<file path="src/rtl/blue_motion_ctrl.sv">
// blue_motion_ctrl: blue-character position/jump FSM plus sprite ROM addressing.
// Ports: clk, rst_n, tick, key_*, *_hit, wall_*, h_cnt, v_cnt -> pos_x, pos_y, blue_state, blue, in_sprite.
// Optional: define BLUE_DOUBLE_JUMP_EN to allow one extra jump while airborne.
module blue_motion_ctrl #(
  parameter int X_INIT    = 100,
  parameter int Y_INIT    = 300,
  parameter int WALK_STEP = 2,
  parameter int JUMP_V    = 12,
  parameter int GRAVITY   = 1,
  parameter int VMAX_FALL = 8,
  parameter int X_MAX     = 593,
  parameter int Y_MAX     = 420,
  parameter int SPR_W     = 47,
  parameter int SPR_H     = 60
) (
  input  logic        clk,
  input  logic        rst_n,
  input  logic        tick,
  input  logic        key_left,
  input  logic        key_right,
  input  logic        key_jump,
  input  logic        ground_hit,
  input  logic        head_hit,
  input  logic        wall_left,
  input  logic        wall_right,
  input  logic [9:0]  h_cnt,
  input  logic [8:0]  v_cnt,
  output logic [9:0]  pos_x,
  output logic [8:0]  pos_y,
  output logic [2:0]  blue_state,
  output logic [13:0] blue,
  output logic        in_sprite
);

  typedef enum logic [1:0] {
    GROUND = 2'd0,
    RISE   = 2'd1,
    FALL   = 2'd2
  } state_t;

  localparam logic [9:0]  XI   = 10'(X_INIT);
  localparam logic [8:0]  YI   = 9'(Y_INIT);
  localparam logic [10:0] STEP = 11'(WALK_STEP);
  localparam logic [10:0] XMAX = 11'(X_MAX);
  localparam logic [9:0]  YMAX = 10'(Y_MAX);
  localparam logic [4:0]  JV   = 5'(JUMP_V);
  localparam logic [4:0]  G    = 5'(GRAVITY);
  localparam logic [5:0]  VMAX = 6'(VMAX_FALL);
  localparam logic [10:0] SW   = 11'(SPR_W);
  localparam logic [10:0] SH   = 11'(SPR_H);
  localparam logic [13:0] SW14 = 14'(SPR_W);

  state_t      st, st_n;
  logic [9:0]  x_n;
  logic [8:0]  y_n;
  logic [4:0]  vy, vy_n;
  logic        dir, dir_n;
  logic        move, move_n;
  logic        jump_prev;
  logic        jump_edge;
  logic [10:0] xs;
  logic [9:0]  ys;
  logic [5:0]  vf;

`ifdef BLUE_DOUBLE_JUMP_EN
  logic        avail, avail_n;
`endif

  assign jump_edge = key_jump & ~jump_prev;
  assign xs        = {1'b0, pos_x} + STEP;
  assign ys        = {1'b0, pos_y} + {5'b0, vy};
  assign vf        = {1'b0, vy} + {1'b0, G};

  always_comb begin
    st_n   = st;
    x_n    = pos_x;
    y_n    = pos_y;
    vy_n   = vy;
    dir_n  = dir;
    move_n = 1'b0;
`ifdef BLUE_DOUBLE_JUMP_EN
    avail_n = avail;
`endif

    unique case (1'b1)
      key_right & ~key_left: begin
        dir_n  = 1'b1;
        move_n = 1'b1;
        if (!wall_right)
          x_n = (xs > XMAX) ? XMAX[9:0] : xs[9:0];
      end
      key_left & ~key_right: begin
        dir_n  = 1'b0;
        move_n = 1'b1;
        if (!wall_left)
          x_n = ({1'b0, pos_x} < STEP) ? 10'd0
                : pos_x - STEP[9:0];
      end
      default: move_n = 1'b0;
    endcase

    unique case (st)
      GROUND: begin
        if (jump_edge) begin
          st_n = RISE;
          vy_n = JV;
        end else if (!ground_hit) begin
          st_n = FALL;
          vy_n = 5'd0;
        end
      end
      RISE: begin
        y_n = (pos_y < {4'b0, vy}) ? 9'd0
              : pos_y - {4'b0, vy};
        if (head_hit || vy <= G) begin
          st_n = FALL;
          vy_n = 5'd0;
        end else begin
          vy_n = vy - G;
        end
      end
      FALL: begin
        if (ground_hit) begin
          st_n = GROUND;
          vy_n = 5'd0;
        end else if (ys >= YMAX) begin
          // Landing on the floor: vy is meaningless on the ground.
          y_n  = YMAX[8:0];
          st_n = GROUND;
          vy_n = 5'd0;
        end else begin
          y_n  = ys[8:0];
          vy_n = (vf > VMAX) ? VMAX[4:0] : vf[4:0];
        end
      end
      default: begin
        st_n = GROUND;
        vy_n = 5'd0;
      end
    endcase

`ifdef BLUE_DOUBLE_JUMP_EN
    // Air jump overrides head/ground events; y holds on the reload tick.
    if (st != GROUND && jump_edge && avail) begin
      st_n    = RISE;
      vy_n    = JV;
      y_n     = pos_y;
      avail_n = 1'b0;
    end
    if (st_n == GROUND)
      avail_n = 1'b1;
`endif
  end

  always_ff @(posedge clk or negedge rst_n) begin
    if (!rst_n) begin
      st         <= GROUND;
      pos_x      <= XI;
      pos_y      <= YI;
      vy         <= 5'd0;
      dir        <= 1'b1;
      move       <= 1'b0;
      jump_prev  <= 1'b0;
      blue_state <= 3'b001;
    end else if (tick) begin
      st         <= st_n;
      pos_x      <= x_n;
      pos_y      <= y_n;
      vy         <= vy_n;
      dir        <= dir_n;
      move       <= move_n;
      jump_prev  <= key_jump;
      blue_state <= {move_n, st_n != GROUND, dir_n};
    end
  end

`ifdef BLUE_DOUBLE_JUMP_EN
  always_ff @(posedge clk or negedge rst_n) begin
    if (!rst_n)
      avail <= 1'b1;
    else if (tick)
      avail <= avail_n;
  end
`endif

  logic [10:0] col, row;
  logic        hit;
  logic [13:0] addr;

  assign col  = {1'b0, h_cnt} - {1'b0, pos_x};
  assign row  = {2'b0, v_cnt} - {2'b0, pos_y};
  assign hit  = !col[10] && (col < SW) &&
                !row[10] && (row < SH);
  assign addr = {8'b0, row[5:0]} * SW14
              + {8'b0, col[5:0]};

  always_ff @(posedge clk or negedge rst_n) begin
    if (!rst_n) begin
      blue      <= 14'd0;
      in_sprite <= 1'b0;
    end else begin
      blue      <= hit ? addr : 14'd0;
      in_sprite <= hit;
    end
  end

endmodule

</file>
<file path="config.mk">
export PLATFORM = ihp-sg13g2
export DESIGN_NAME = blue_motion_ctrl
export DESIGN_NICKNAME = d
export VERILOG_FILES = /design/src/rtl/blue_motion_ctrl.sv
export SDC_FILE = /design/constraint.sdc
export NUM_CORES = 1
export LEC_CHECK = 0
export BUFFER_PORTS_ARGS = -buffer_cell sg13g2_buf_4
export CAP_MARGIN = 15
export CORE_MARGIN = 20
export CORE_UTILIZATION = 50
export CTS_CLUSTER_SIZE = 4
export DETAILED_ROUTE_END_ITERATION = 8
export HOLD_SLACK_MARGIN = 0.03
export PLACE_DENSITY = 0.69
export SLEW_MARGIN = 5
export SYNTH_ARGS = -nofsm -noshare
export SYNTH_HDL_FRONTEND = slang
export SYNTH_SLANG_ARGS = --single-unit
</file>
<file path="constraint.sdc">
create_clock -name clk -period 7.3 [get_ports clk]
set_clock_uncertainty 0.1 [all_clocks]
set_input_delay 0 -clock clk [delete_from_list [all_inputs] [get_ports clk]]
set_output_delay 0 -clock clk [all_outputs]
set_load 0.02 [all_outputs]
</file>
==> Yosys cells after proc, flatten, opt, wreduce, memory -nomap -nowiden <==
Cells that the tools add are included.
{ "word_totals": {"ff_bits": 45, "inputBits": 29} }
{ "op_classes": {"eq_ne": 6, "n_mux": 25, "order_cmp": 8, "n_addsub": 9, "mul": 1, "n_bitwise": 6, "n_reduce_logical": 14} }
{ "op_table": {"columns": ["op", "count"], "rows": [
  ["10-bit 2-to-1 mux", 4],
  ["5-bit 2-to-1 mux", 6],
  ["9-bit 2-to-1 mux", 3],
  ["11-bit by 6-bit less-than comparator with 1-bit output (second input constant)", 2],
  ["10-bit case mux with 2 select lines", 1],
  ["9-bit case mux with 2 select lines", 1],
  ["5-bit case mux with 3 select lines", 1],
  ["12-bit by 6-bit adder with 13-bit output", 1],
  ["13-bit 2-to-1 mux", 1],
  ["6-bit by 6-bit multiplier with 12-bit output (second input constant)", 1],
  ["10-bit by 2-bit adder with 11-bit output (second input constant)", 1],
  ["11-bit by 10-bit > comparator with 1-bit output (second input constant)", 1],
  ["10-bit by 10-bit subtractor with 11-bit output", 1],
  ["9-bit by 5-bit adder with 10-bit output", 1],
  ["10-bit by 9-bit greater-or-equal comparator with 1-bit output (second input constant)", 1],
  ["10-bit by 2-bit less-than comparator with 1-bit output (second input constant)", 1],
  ["2-bit 2-to-1 mux", 5],
  ["10-bit by 2-bit subtractor with 10-bit output (second input constant)", 1],
  ["9-bit by 9-bit subtractor with 10-bit output", 1],
  ["9-bit by 5-bit less-than comparator with 1-bit output", 1],
  ["9-bit by 5-bit subtractor with 9-bit output", 1],
  ["5-bit by 1-bit adder with 6-bit output (second input constant)", 1],
  ["6-bit by 4-bit > comparator with 1-bit output (second input constant)", 1],
  ["2-bit != test (second input constant)", 3],
  ["19 further kinds", 28]
]} }

==> Longest topological paths before layout <==
Gate-level depths: netlist of run 1.
{ "logic_depth": {"ltp_word": 6, "depth_mapped": 20, "ltp_nobuf": 13} }

==> Worst setup path before layout of run 1 <==
No wires, ideal clock.
{ "synth_path": {"kind": "register -> register", "start": "reg pos_y[0]", "end": "reg blue[8]", "setup_time_ps": 126, "required_ps": 7074, "arrival_time_ps": 2290, "period_less_slack_ps": 2516, "stages_incl_launch_ff": 20, "path_buffers": 6, "setup_slack_ps": 4784, "cell_sequence": "dfrbpq_1 -> buf_8 -> nor2b_2 -> buf_8 -> a221oi_1 -> a21o_2 -> buf_8 -> xnor2_1 -> buf_8 -> a21o_1 -> and2_1 -> buf_4 -> mux2_1 -> nand4_1 -> buf_2 -> a21oi_2 -> a221oi_1 -> nand3_1 -> and3_1 -> nor3_2"} }
{ "synth_via": {"elab_chain_len": 5, "word_cells_on_any_way": 8} }
{ "synth_lines": {"columns": ["item", "line_no", "text"], "rows": [
  ["from (decl)", "29", "output logic [8:0] pos_y,"],
  ["from (signal assigned)", "168", "pos_y <= y_n;"],
  ["9-bit by 9-bit subtractor with 10-bit output (*)", "191", "assign row = {2'b0, v_cnt} - {2'b0, pos_y};"],
  ["parallel branches: the longest is 3 deep, another holds 12-bit by 6-bit adder with 13-bit output", null, null],
  ["13-bit 2-to-1 mux (*)", "202", "blue <= hit ? addr : 14'd0;"],
  ["to (signal assigned)", "202", null],
  ["to (decl)", "31", "output logic [13:0] blue,"]
]} }
Mark *: on every way between the ends.
A chain may end at the register's enable or synchronous reset.

==> Worst setup path in the final report of run 1 <==
{ "layout_path": {"start": "reg pos_y[1]", "end": "reg blue[8]"} }
The elaborated chain is that of the path after synthesis.

==> impl_results.md, run 1 <==
- Filler cells: 1160
- HPWL Detailed: 18.4 mm
- IO Port Bufs: 63
- Area of the multi-input gates: 0.00693 mm²
- Crit start category: register
- Crit-path max FO: 8
- Ys Warns: 1
- Largest net degree at the start of global routing: 9
- Setup TNS: 0 ns
- Status: finished clean
- Top_reg_cell synth: dfrbpq_1
- Synthesized cell area: 0.0101 mm²
- CTS Buf Count: 9
- Setup Fix Bufs, Post-CTS: 0
- # diodes: 0
- Initial antenna violation count: 0
- Wirelength per Cell: 24.8 µm
- Drt first pass iters: 5
- Slowest cell on crit path: nand3_1
- Final cycle utilization of the critical path: 46.6%
- Max-Cap Viols: 0
- Yosys reg bits: 43
- IO Count: 66
- Max Root-Sink Buffers: 2
- Tap Cells: 0
- DRT antenna net count: 0
- Clock root buffer: buf_8
- Std cell rows: 36
- Maximum vdd drop: 5170 µV
- Die height: 182 µm
- Die W: 182 µm
- Gate Count Post-Synth: 855
- FMAX: 294 MHz
- Post-route non-filler standard cell count: 914
- Top post-synthesis cells by area: dfrbpq_1, o21ai_1, nor2_1
- Clock sink count: 43
- Drc violations: 0
- Nets: 940
- DP Cell Count: 893
- Worst path arrival time: 3.34 ns
- Vias in the first global route: 5948
- Top cell type's share of synthesized area: 20.8%
- Max-fanout violation count: 0
- Leading area contributor after synthesis: dfrbpq_1
- Post-Syn Area per Cell: 11.8 µm²
- Sequential Area: 0.00211 mm²
- Endpoint class of the critical path: register
- Min-delay worst type: in -> reg
- Clock transition at path regs: 0.03 ns
- Leakage: 568 nW
- Final wirelength: 22.6 mm
- Layout area overhead: 8.39%
- GPL Wtd Cong: 0.533
- Slowest stage delay, CP: 0.34 ns
- Most used cell, CP: buf_1
- Post-Route Utilization: 56.7%
- Core area: 0.0193 mm²
- Via count: 6328
- Slew Limit Fails: 0
- Measured slew at the worst slew-check pin: 0.579 ns
- Normalized max-slew margin: 76.9%
- Depth of the CTS H-tree: 3
- Final hold vios: 0
- Final setup violation count: 0
- Detailed Route Iter0 Violations: 397
- Sequential-to-total area share from yosys stat: 20.8%
- Critical path cell sequence: buf_1 > buf_1 > nor2b_1 > nor3_1 > a22oi_1 > buf_1 > buf_1 > nand3_1 > a22oi_1 > a21oi_1 > nor3_2 > nor3_1 > a221oi_1 > nand3_1 > and3_1 > nor3_2
- Ratio of cells with drive above 1 in the final layout: 8.97%
- GR Overflow Total: 0
- GRT Util Overall: 9.15%
- RSZ-0062 raised after global routing: false
- Initial Util: 52.3%
- CTS tree: done
- Worst Setup Path Type: reg -> reg
- Clock Latency Late Sink: 0.17 ns
- Die ar.: 0.0332 mm²
- First-pass GRT wire length: 36.8 mm
- Synth cell types: 38
- WP data required: 7.24 ns
- Avg Vias per Cell: 6.92
- PwrDens: 197 mW/mm²
- Min cycle time layout: 3.40 ns
## cells in the final DEF, fill, tap and decap left out, types with 22 or more instances in the layout
master / n
a21oi_1: 68
a22oi_1: 23
and2_1: 22
a21o_1: 26
a221oi_1: 25
nand2_1: 66
buf_1: 62
nor2_1: 93
xnor2_1: 38
inv_1: 41
buf_4: 63
nor3_1: 44
dfrbpq_1: 43
o21ai_1: 101
nand2b_1: 27
nand3_1: 29
## per-stage QoR
stage / hold slack (ns) / worst slack [ns] / power [mW] / cell area (µm²)
floorplan: -0.0186 / 4.78 / 1.69 / 10100
finish: 0.0669 / 3.90 / 2.16 / 11000
global route: 0.0685 / 3.63 / 2.33 / 11000
global placement: 0.0709 / 4.18 / 1.91 / 10600
CTS: 0.0501 / 4.00 / 2.14 / 11000
detailed placement: 0.0848 / 4.05 / 1.96 / 10600
## sequential cells by signal, summed over array words and instances (netlist names)
name,flops
blue,12
pos_x,10
pos_y,9
vy,5
blue_state,3
st,2
in_sprite,1
jump_prev,1
## path summary, 6_finish.rpt
path	depth (start not counted)	from	to	slack [ns]
setup reg to reg	16	pos_y[1]$_DFFE_PN0P_	blue[8]$_DFF_PN0_	3.90
setup / recovery	16	pos_y[1]$_DFFE_PN0P_	blue[8]$_DFF_PN0_	3.90
hold / removal	4	h_cnt[0]	blue[0]$_DFF_PN0_	0.07
max in group asynchronous	5	rst_n	vy[2]$_DFFE_PN0P_	6.07
hold reg to reg	2	blue_state[1]$_DFFE_PN0P_	blue_state[1]$_DFFE_PN0P_	0.21
min in group asynchronous	2	rst_n	pos_x[1]$_DFFE_PN0P_	0.29
## area by class of cell
class	instances	area share, %
clock inverters	5	0.248
multi-input cells	686	63.1
tie cells	2	0.132
flip-flops and latches	43	19.2
repair buffers	132	13.5
clock buffers	9	1.94
inverters	37	1.85
## synth_stat cells, drive strengths merged, types with 22 or more instances
| cell | count |
|---|---|
| nand2b | 28 |
| buf | 88 |
| o21ai | 101 |
| a21o | 27 |
| nor3 | 46 |
| nand3 | 29 |
| nand2 | 68 |
| a22oi | 23 |
| a21oi | 70 |
| nor2 | 93 |
| a221oi | 25 |
| inv | 37 |
| xnor2 | 38 |
| and2 | 22 |
| dfrbpq | 43 |
## per-layer routing
layer   track usage [%]  wire length (µm)  up-vias
Metal5                0                 7        -
Metal4            0.472              1830        4
Metal3             13.3              9260      329
Metal2             24.2             11500     2874
Metal1                -                 -     3121
## power breakdown
part           internal [mW]  switching [mW]  total (mW)
Clock                 0.0928          0.0691       0.162
Sequential             0.393          0.0456       0.439
Combinational          0.615           0.940        1.56
## kinds of logic (layout without fill, tap and decap cells)
logic type	Yosys count	count (layout)	synth area share (%)
flip-flops	43	43	20.8
buffers and inverters	125	183	10.7
AO/OA/AOI/OAI	246	246	24.9
AND/OR/NAND/NOR	364	364	31.7
multiplexers	20	20	3.78
XOR/XNOR	56	56	8.03
other	1	2	0.0717
## worst max-delay path, delay by kind of cell, from the launching register on
kind	cells	cell delay, ns
AO/OA/AOI/OAI	4	0.85
buffers and inverters	4	0.74
AND/OR/NAND/NOR	8	1.34
flip-flops	1	0.24
## what timing repair did
action                    4_1_cts  5_1_grt
hold endpoints to repair        8        0
hold buffers                    7        0
gates resized for setup         0        0
Power figures use the tool's default switching activity.
==> inputs of run 2 (changes only) <==
==> constraint.sdc (replaced) <==
create_clock -name clk -period 3.55 [get_ports clk]
set_clock_uncertainty 0.1 [all_clocks]
set_input_delay 0 -clock clk [delete_from_list [all_inputs] [get_ports clk]]
set_output_delay 0 -clock clk [all_outputs]
set_load 0.02 [all_outputs]
==> impl_results.md, run 2 (same netlist as run 1, synthesis figures left out) <==
- Initial Util: 52.3% (unchanged)
- Commonest non-fill, non-tap cell in the layout: o21ai_1
- Clock transition at path regs: 0.03 ns (about the same)
- Min cycle time layout: 3.23 ns (-0.176 ns)
- Worst Setup Path Type: reg -> reg
- Die ar.: 0.0332 mm² (unchanged)
- Final hold vios: 0 (unchanged)
- IO Count: 66 (unchanged)
- Normalized max-slew margin: 76.2% (-0.75 points)
- Final Cell Area: 0.0110 mm² (about the same)
- Tap Cells: 0 (unchanged)
- DRT antenna net count: 0 (unchanged)
- Min-delay worst type: in -> reg
- Most frequent cells in the layout: o21ai_1, nor2_1, a21oi_1, nand2_1, buf_4
- Max layer used: Metal5
- HPWL Detailed: 18.7 mm (+1.4%)
- PostCTS Resize Cnt: 0 (unchanged)
- First-pass GRT wire length: 37.5 mm (+1.7%)
- Final setup violation count: 0 (unchanged)
- CTS Buf Count: 9 (unchanged)
- Maximum vdd drop: 8980 µV (+74%)
- Setup Fix Bufs, Post-CTS: 0 (unchanged)
- CTS tree: done
- FMAX: 310 MHz (+5.5%)
- Final WS setup: 0.325 ns (-3.57 ns)
- # hold bufs at CTS: 7 (unchanged)
- Leakage: 574 nW (+1.1%)
- Metal3 Wirelength: 9.49 mm (+2.5%)
- Final wirelength: 23.2 mm (+2.3%)
- Die height: 182 µm (unchanged)
- Filler cells: 1137 (-2.0%)
- Ratio of cells with drive above 1 in the final layout: 9.07% (+0.099 points)
- GRT Util Overall: 9.35% (+0.20 points)
- Crit-path max FO: 8 (unchanged)
- Nets: 941 (+0.11%)
- Max-Cap Viols: 0 (unchanged)
- Depth of the CTS H-tree: 3 (unchanged)
- Slew Limit Fails: 0 (unchanged)
- Clock sink count: 43 (unchanged)
- Largest register FFs: 12 (unchanged)
- Clock root buffer: buf_8
- Drc violations: 0 (unchanged)
- Via count: 6303 (-0.40%)
- Area post-placement: 0.0106 mm² (about the same)
- WP data required: 3.50 ns (-3.74 ns)
- Die W: 182 µm (unchanged)
- WL Metal2: 12.1 mm (+4.6%)
- Measured slew at the worst slew-check pin: 0.597 ns (+0.0188 ns)
- Std cell rows: 36 (unchanged)
- # diodes: 0 (unchanged)
- Max-fanout violation count: 0 (unchanged)
- Biggest regs: blue x12, pos_x x10, pos_y x9
- GPL Wtd Cong: 0.533 (+0.11%)
- Avg Vias per Cell: 6.89 (-0.50%)
- GR Overflow Total: 0 (unchanged)
- PwrDens: 404 mW/mm² (+110%)
- Post-Route Utilization: 56.8% (about the same)
- Status: finished clean
- Core area: 0.0193 mm² (unchanged)
- Wirelength per Cell: 25.3 µm (+2.2%)
- Worst path arrival time: 3.18 ns (-0.16 ns)
- Endpoint class of the critical path: register
- Detailed Route Iter0 Violations: 426 (+7.3%)
- Drt first pass iters: 4 (-1)
- RSZ-0062 raised after global routing: false
- Metal4 wire len: 1.60 mm (-13%)
- Layout area overhead: 8.48% (about the same)
- Max Root-Sink Buffers: 2 (unchanged)
- Top reg by flops: blue
- Overall power: 4.43 mW (+110%)
- Crit start category: register
- Largest net degree at the start of global routing: 9 (unchanged)
- IO Port Bufs: 63 (unchanged)
- Setup TNS: 0 ns (unchanged)
- Clock Latency Late Sink: 0.18 ns (about the same)
- Minimum setup slack after placement: 0.442 ns (-3.60 ns)
- Vias in the first global route: 6059 (+1.9%)
- Initial antenna violation count: 0 (unchanged)
- Final cycle utilization of the critical path: 90.9% (+44 points)
run 2: cell types whose count changed in the layout (fill, tap and decap cells not counted):
| cell | previous run | this run |
|---|---|---|
| buf_2 | 0 | 1 |
run 2: path summary, 6_finish.rpt:
| check | startpoint | endpoint | slack [ns] | cells past startpoint |
|---|---|---|---|---|
| max | pos_y[3]$_DFFE_PN1P_ | blue[10]$_DFF_PN0_ | 0.32 | 15 |
| min | h_cnt[0] | blue[0]$_DFF_PN0_ | 0.06 | 4 |
| max reg2reg | pos_y[3]$_DFFE_PN1P_ | blue[10]$_DFF_PN0_ | 0.32 | 15 |
| min reg2reg | blue_state[1]$_DFFE_PN0P_ | blue_state[1]$_DFFE_PN0P_ | 0.20 | 2 |
| max in group asynchronous | rst_n | st[0]$_DFFE_PN0P_ | 2.52 | 4 |
| min in group asynchronous | rst_n | pos_x[1]$_DFFE_PN0P_ | 0.29 | 2 |
run 2: cell type report:
type	count	area [µm²]	area share (%)
Clock buffer	9	212	1.93
Tie cell	2	14.5	0.132
Timing Repair Buffer	133	1490	13.6
Clock inverter	5	27.2	0.248
Multi-Input combinational cell	686	6930	63.1
Inverter	37	203	1.85
Sequential cell	43	2110	19.2
run 2: per-layer routing:
metal / up-vias / track usage, %
Metal4: 3 / 0.633
Metal5: - / 0
Metal3: 282 / 13.4
Metal1: 3116 / -
Metal2: 2902 / 24.8
run 2: per-stage QoR:
| stage | cells | hold WS, ns |
|---|---|---|
| finish | 915 | 0.0563 |
| global route | 915 | 0.0702 |
| CTS | 915 | 0.0493 |
| detailed placement | 894 | 0.0876 |
| global placement | 894 | 0.0755 |
| floorplan | 856 | -0.0186 |
run 2: power breakdown:
| group | switching, mW | internal, mW |
|---|---|---|
| combinational | 1.92 | 1.27 |
| sequential | 0.0939 | 0.809 |
| clock | 0.146 | 0.191 |
| total | 2.16 | 2.27 |
run 2: worst max-delay path, stage by stage (launching register included):
cell,delay [ns]
dfrbpq_1,0.23
buf_1,0.16
inv_2,0.11
a221oi_1,0.22
a21o_2,0.23
o21ai_1,0.10
a221oi_1,0.43
buf_2,0.24
buf_1,0.19
o21ai_1,0.11
a221oi_1,0.26
xnor2_1,0.26
o21ai_1,0.11
a21o_1,0.13
o21ai_1,0.13
o21ai_1,0.08
==> inputs of run 3 (changes only) <==
--- a/config.mk
+++ b/config.mk
@@ -7,12 +7,13 @@
 export LEC_CHECK = 0
 export BUFFER_PORTS_ARGS = -buffer_cell sg13g2_buf_4
 export CAP_MARGIN = 15
-export CORE_MARGIN = 20
+export CORE_ASPECT_RATIO = 0.5
+export CORE_MARGIN = 17
 export CORE_UTILIZATION = 50
 export CTS_CLUSTER_SIZE = 4
 export DETAILED_ROUTE_END_ITERATION = 8
 export HOLD_SLACK_MARGIN = 0.03
-export PLACE_DENSITY = 0.69
+export PLACE_DENSITY_LB_ADDON = 0.3
 export SLEW_MARGIN = 5
 export SYNTH_ARGS = -nofsm -noshare
 export SYNTH_HDL_FRONTEND = slang
==> impl_results.md, run 3 (same netlist as run 1, synthesis figures left out) <==
- Vias in the first global route: 5982 (-1.3%)
- CTS tree: done
- RSZ-0062 raised after global routing: false
- Slowest cell on crit path: o21ai_1
- GPL Wtd Cong: 0.506 (-5.1%)
- Hold path startpoint: h_cnt[0]
- Commonest non-fill, non-tap cell in the layout: o21ai_1
- CTS Buf Count: 9 (unchanged)
- Drc violations: 0 (unchanged)
- Clock Latency Late Sink: 0.18 ns (about the same)
- Clock root buffer: buf_8
- Critical path cell sequence: buf_1 > nand2b_1 > buf_1 > a21oi_1 > o21ai_1 > nand2_1 > nor2_1 > nand3_1 > and2_1 > a22oi_1 > a21oi_2 > a221oi_1 > nand3_1 > and3_1 > nor3_2
- Slowest stage delay, CP: 0.32 ns (-0.11 ns)
- Crit-path max FO: 8 (unchanged)
- CP endpoint: blue[8]$_DFF_PN0_
- Final hold vios: 0 (unchanged)
- Hold slack: 0.0511 ns (-0.00515 ns)
- Final cycle utilization of the critical path: 90.2% (-0.62 points)
- Overall power: 4.40 mW (-0.69%)
- Reg2Reg Setup Slack: 0.35 ns (+0.02 ns)
- Final setup violation count: 0 (unchanged)
- Clock transition at path regs: 0.03 ns (about the same)
- Measured slew at the worst slew-check pin: 0.428 ns (-0.169 ns)
- Post-Route Utilization: 56.0% (-0.83 points)
- Max-fanout violation count: 0 (unchanged)
- Largest net degree at the start of global routing: 9 (unchanged)
- DRT antenna net count: 0 (unchanged)
- Most frequent cells in the layout: o21ai_1, nor2_1, a21oi_1, nand2_1, buf_1
- Detailed Route Iter0 Violations: 556 (+31%)
- Worst r2r path cells: 15 (unchanged)
- Initial antenna violation count: 0 (unchanged)
- Worst Setup Path Type: reg -> reg
- GRT Util Overall: 9.25% (-0.096 points)
- Top reg by flops: blue
- Max Root-Sink Buffers: 2 (unchanged)
- Avg Vias per Cell: 6.71 (-2.5%)
- Biggest regs: blue x12, pos_x x10, pos_y x9
- PostCTS Resize Cnt: 0 (unchanged)
- HPWL Detailed: 17.3 mm (-7.4%)
- Die height: 135 µm (-26%)
- WP data required: 3.49 ns (about the same)
- Reg2reg start: pos_y[0]$_DFFE_PN0P_
- Clock sink count: 43 (unchanged)
- Tap Cells: 0 (unchanged)
- Max-Cap Viols: 0 (unchanged)
- Slew Limit Fails: 0 (unchanged)
- Drt first pass iters: 5 (+1)
- # diodes: 0 (unchanged)
- Normalized max-slew margin: 82.9% (+6.7 points)
- Status: finished clean
- GR Overflow Total: 0 (unchanged)
- Depth of the CTS H-tree: 3 (unchanged)
- FMAX: 312 MHz (+0.68%)
- RR Endpoint: blue[8]$_DFF_PN0_
- Min cycle time layout: 3.20 ns (-0.0219 ns)
- Min-delay worst type: in -> reg
- Die ar.: 0.0317 mm² (-4.7%)
- Maximum vdd drop: 13700 µV (+52%)
- Wirelength per Cell: 23.5 µm (-7.2%)
- Leakage: 595 nW (+3.7%)
- IO Port Bufs: 63 (unchanged)
- Nets: 945 (+0.43%)
- First-pass GRT wire length: 35.8 mm (-4.5%)
- Final wirelength: 21.6 mm (-6.8%)
- IO Count: 66 (unchanged)
- Core area: 0.0197 mm² (+2.0%)
- Die W: 235 µm (+29%)
- Endpoint class of the critical path: register
- Layout area overhead: 9.02%
- Crit path launch: pos_y[0]$_DFFE_PN0P_
- Crit start category: register
- Initial Util: 51.3% (-1.0 points)
- Setup TNS: 0 ns (unchanged)
- Filler cells: 1167 (+2.6%)
- Std cell rows: 26 (-28%)
- Ratio of cells with drive above 1 in the final layout: 9.14% (+0.069 points)
- Worst path arrival time: 3.14 ns (-0.04 ns)
- Largest register FFs: 12 (unchanged)
- Via count: 6171 (-2.1%)
- PwrDens: 399 mW/mm² (-1.2%)
-- run 3: changes by cell type in the layout (fill, tap and decap cells not counted) --
cell           before  now
buf_1              62   64
dlygate4sd3_1       7    8
buf_8               9   10
-- run 3: power breakdown --
| part | internal, mW | switching, mW |
|---|---|---|
| clock | 0.191 | 0.137 |
| combinational | 1.29 | 1.89 |
| sequential | 0.809 | 0.0905 |
-- run 3: cell type report --
cell class / count / area (µm²) / share of cell area [%]
inverters: 37 / 203 / 1.84
repair buffers: 137 / 1540 / 14.0
multi-input cells: 686 / 6930 / 62.8
clock buffers: 9 / 212 / 1.92
clock inverters: 5 / 27.2 / 0.247
tie cells: 2 / 14.5 / 0.132
flip-flops and latches: 43 / 2110 / 19.1
-- run 3: how the worst min path moves through the flow --
stage                                     end  slack (ns)  cells past startpoint
global placement    blue_state[2]$_DFFE_PN0P_        0.07                      2
finish                      blue[0]$_DFF_PN0_        0.05                      4
detailed placement  blue_state[2]$_DFFE_PN0P_        0.08                      2
floorplan           blue_state[0]$_DFFE_PN1P_       -0.02                      1
CTS                         blue[0]$_DFF_PN0_        0.04                      4
global route                blue[0]$_DFF_PN0_        0.06                      4
-- run 3: critical path: cells and delay by family, from the launching register on --
family	cells	cell delay (ns)
buffers and inverters	2	0.34
and+or+nand+nor	8	1.37
AOI/OAI and AO/OA	5	1.08
DFF	1	0.19
-- run 3: per-stage QoR --
stage / cells / area (µm²) / setup slack (ns)
6_report: 919 / 11000 / 0.347
4_1_cts: 916 / 11000 / 0.314
3_5_place_dp: 894 / 10600 / 0.337
3_3_place_gp: 894 / 10600 / 0.458
2_1_floorplan: 856 / 10100 / 1.03
5_1_grt: 919 / 11000 / 0.0506
-- run 3: repair_timing --
| action | in CTS | in global routing |
|---|---|---|
| setup buffers | 0 | 3 |
| setup endpoints to repair | 0 | 2 |
| hold buffers | 8 | 0 |
| hold endpoints to repair | 9 | 0 |
-- run 3: layer usage --
layer   GRT usage [%]  routed length [µm]
Metal2           22.7               10600
Metal5              0                   0
Metal4          0.199                1010
Metal3           15.0                9950
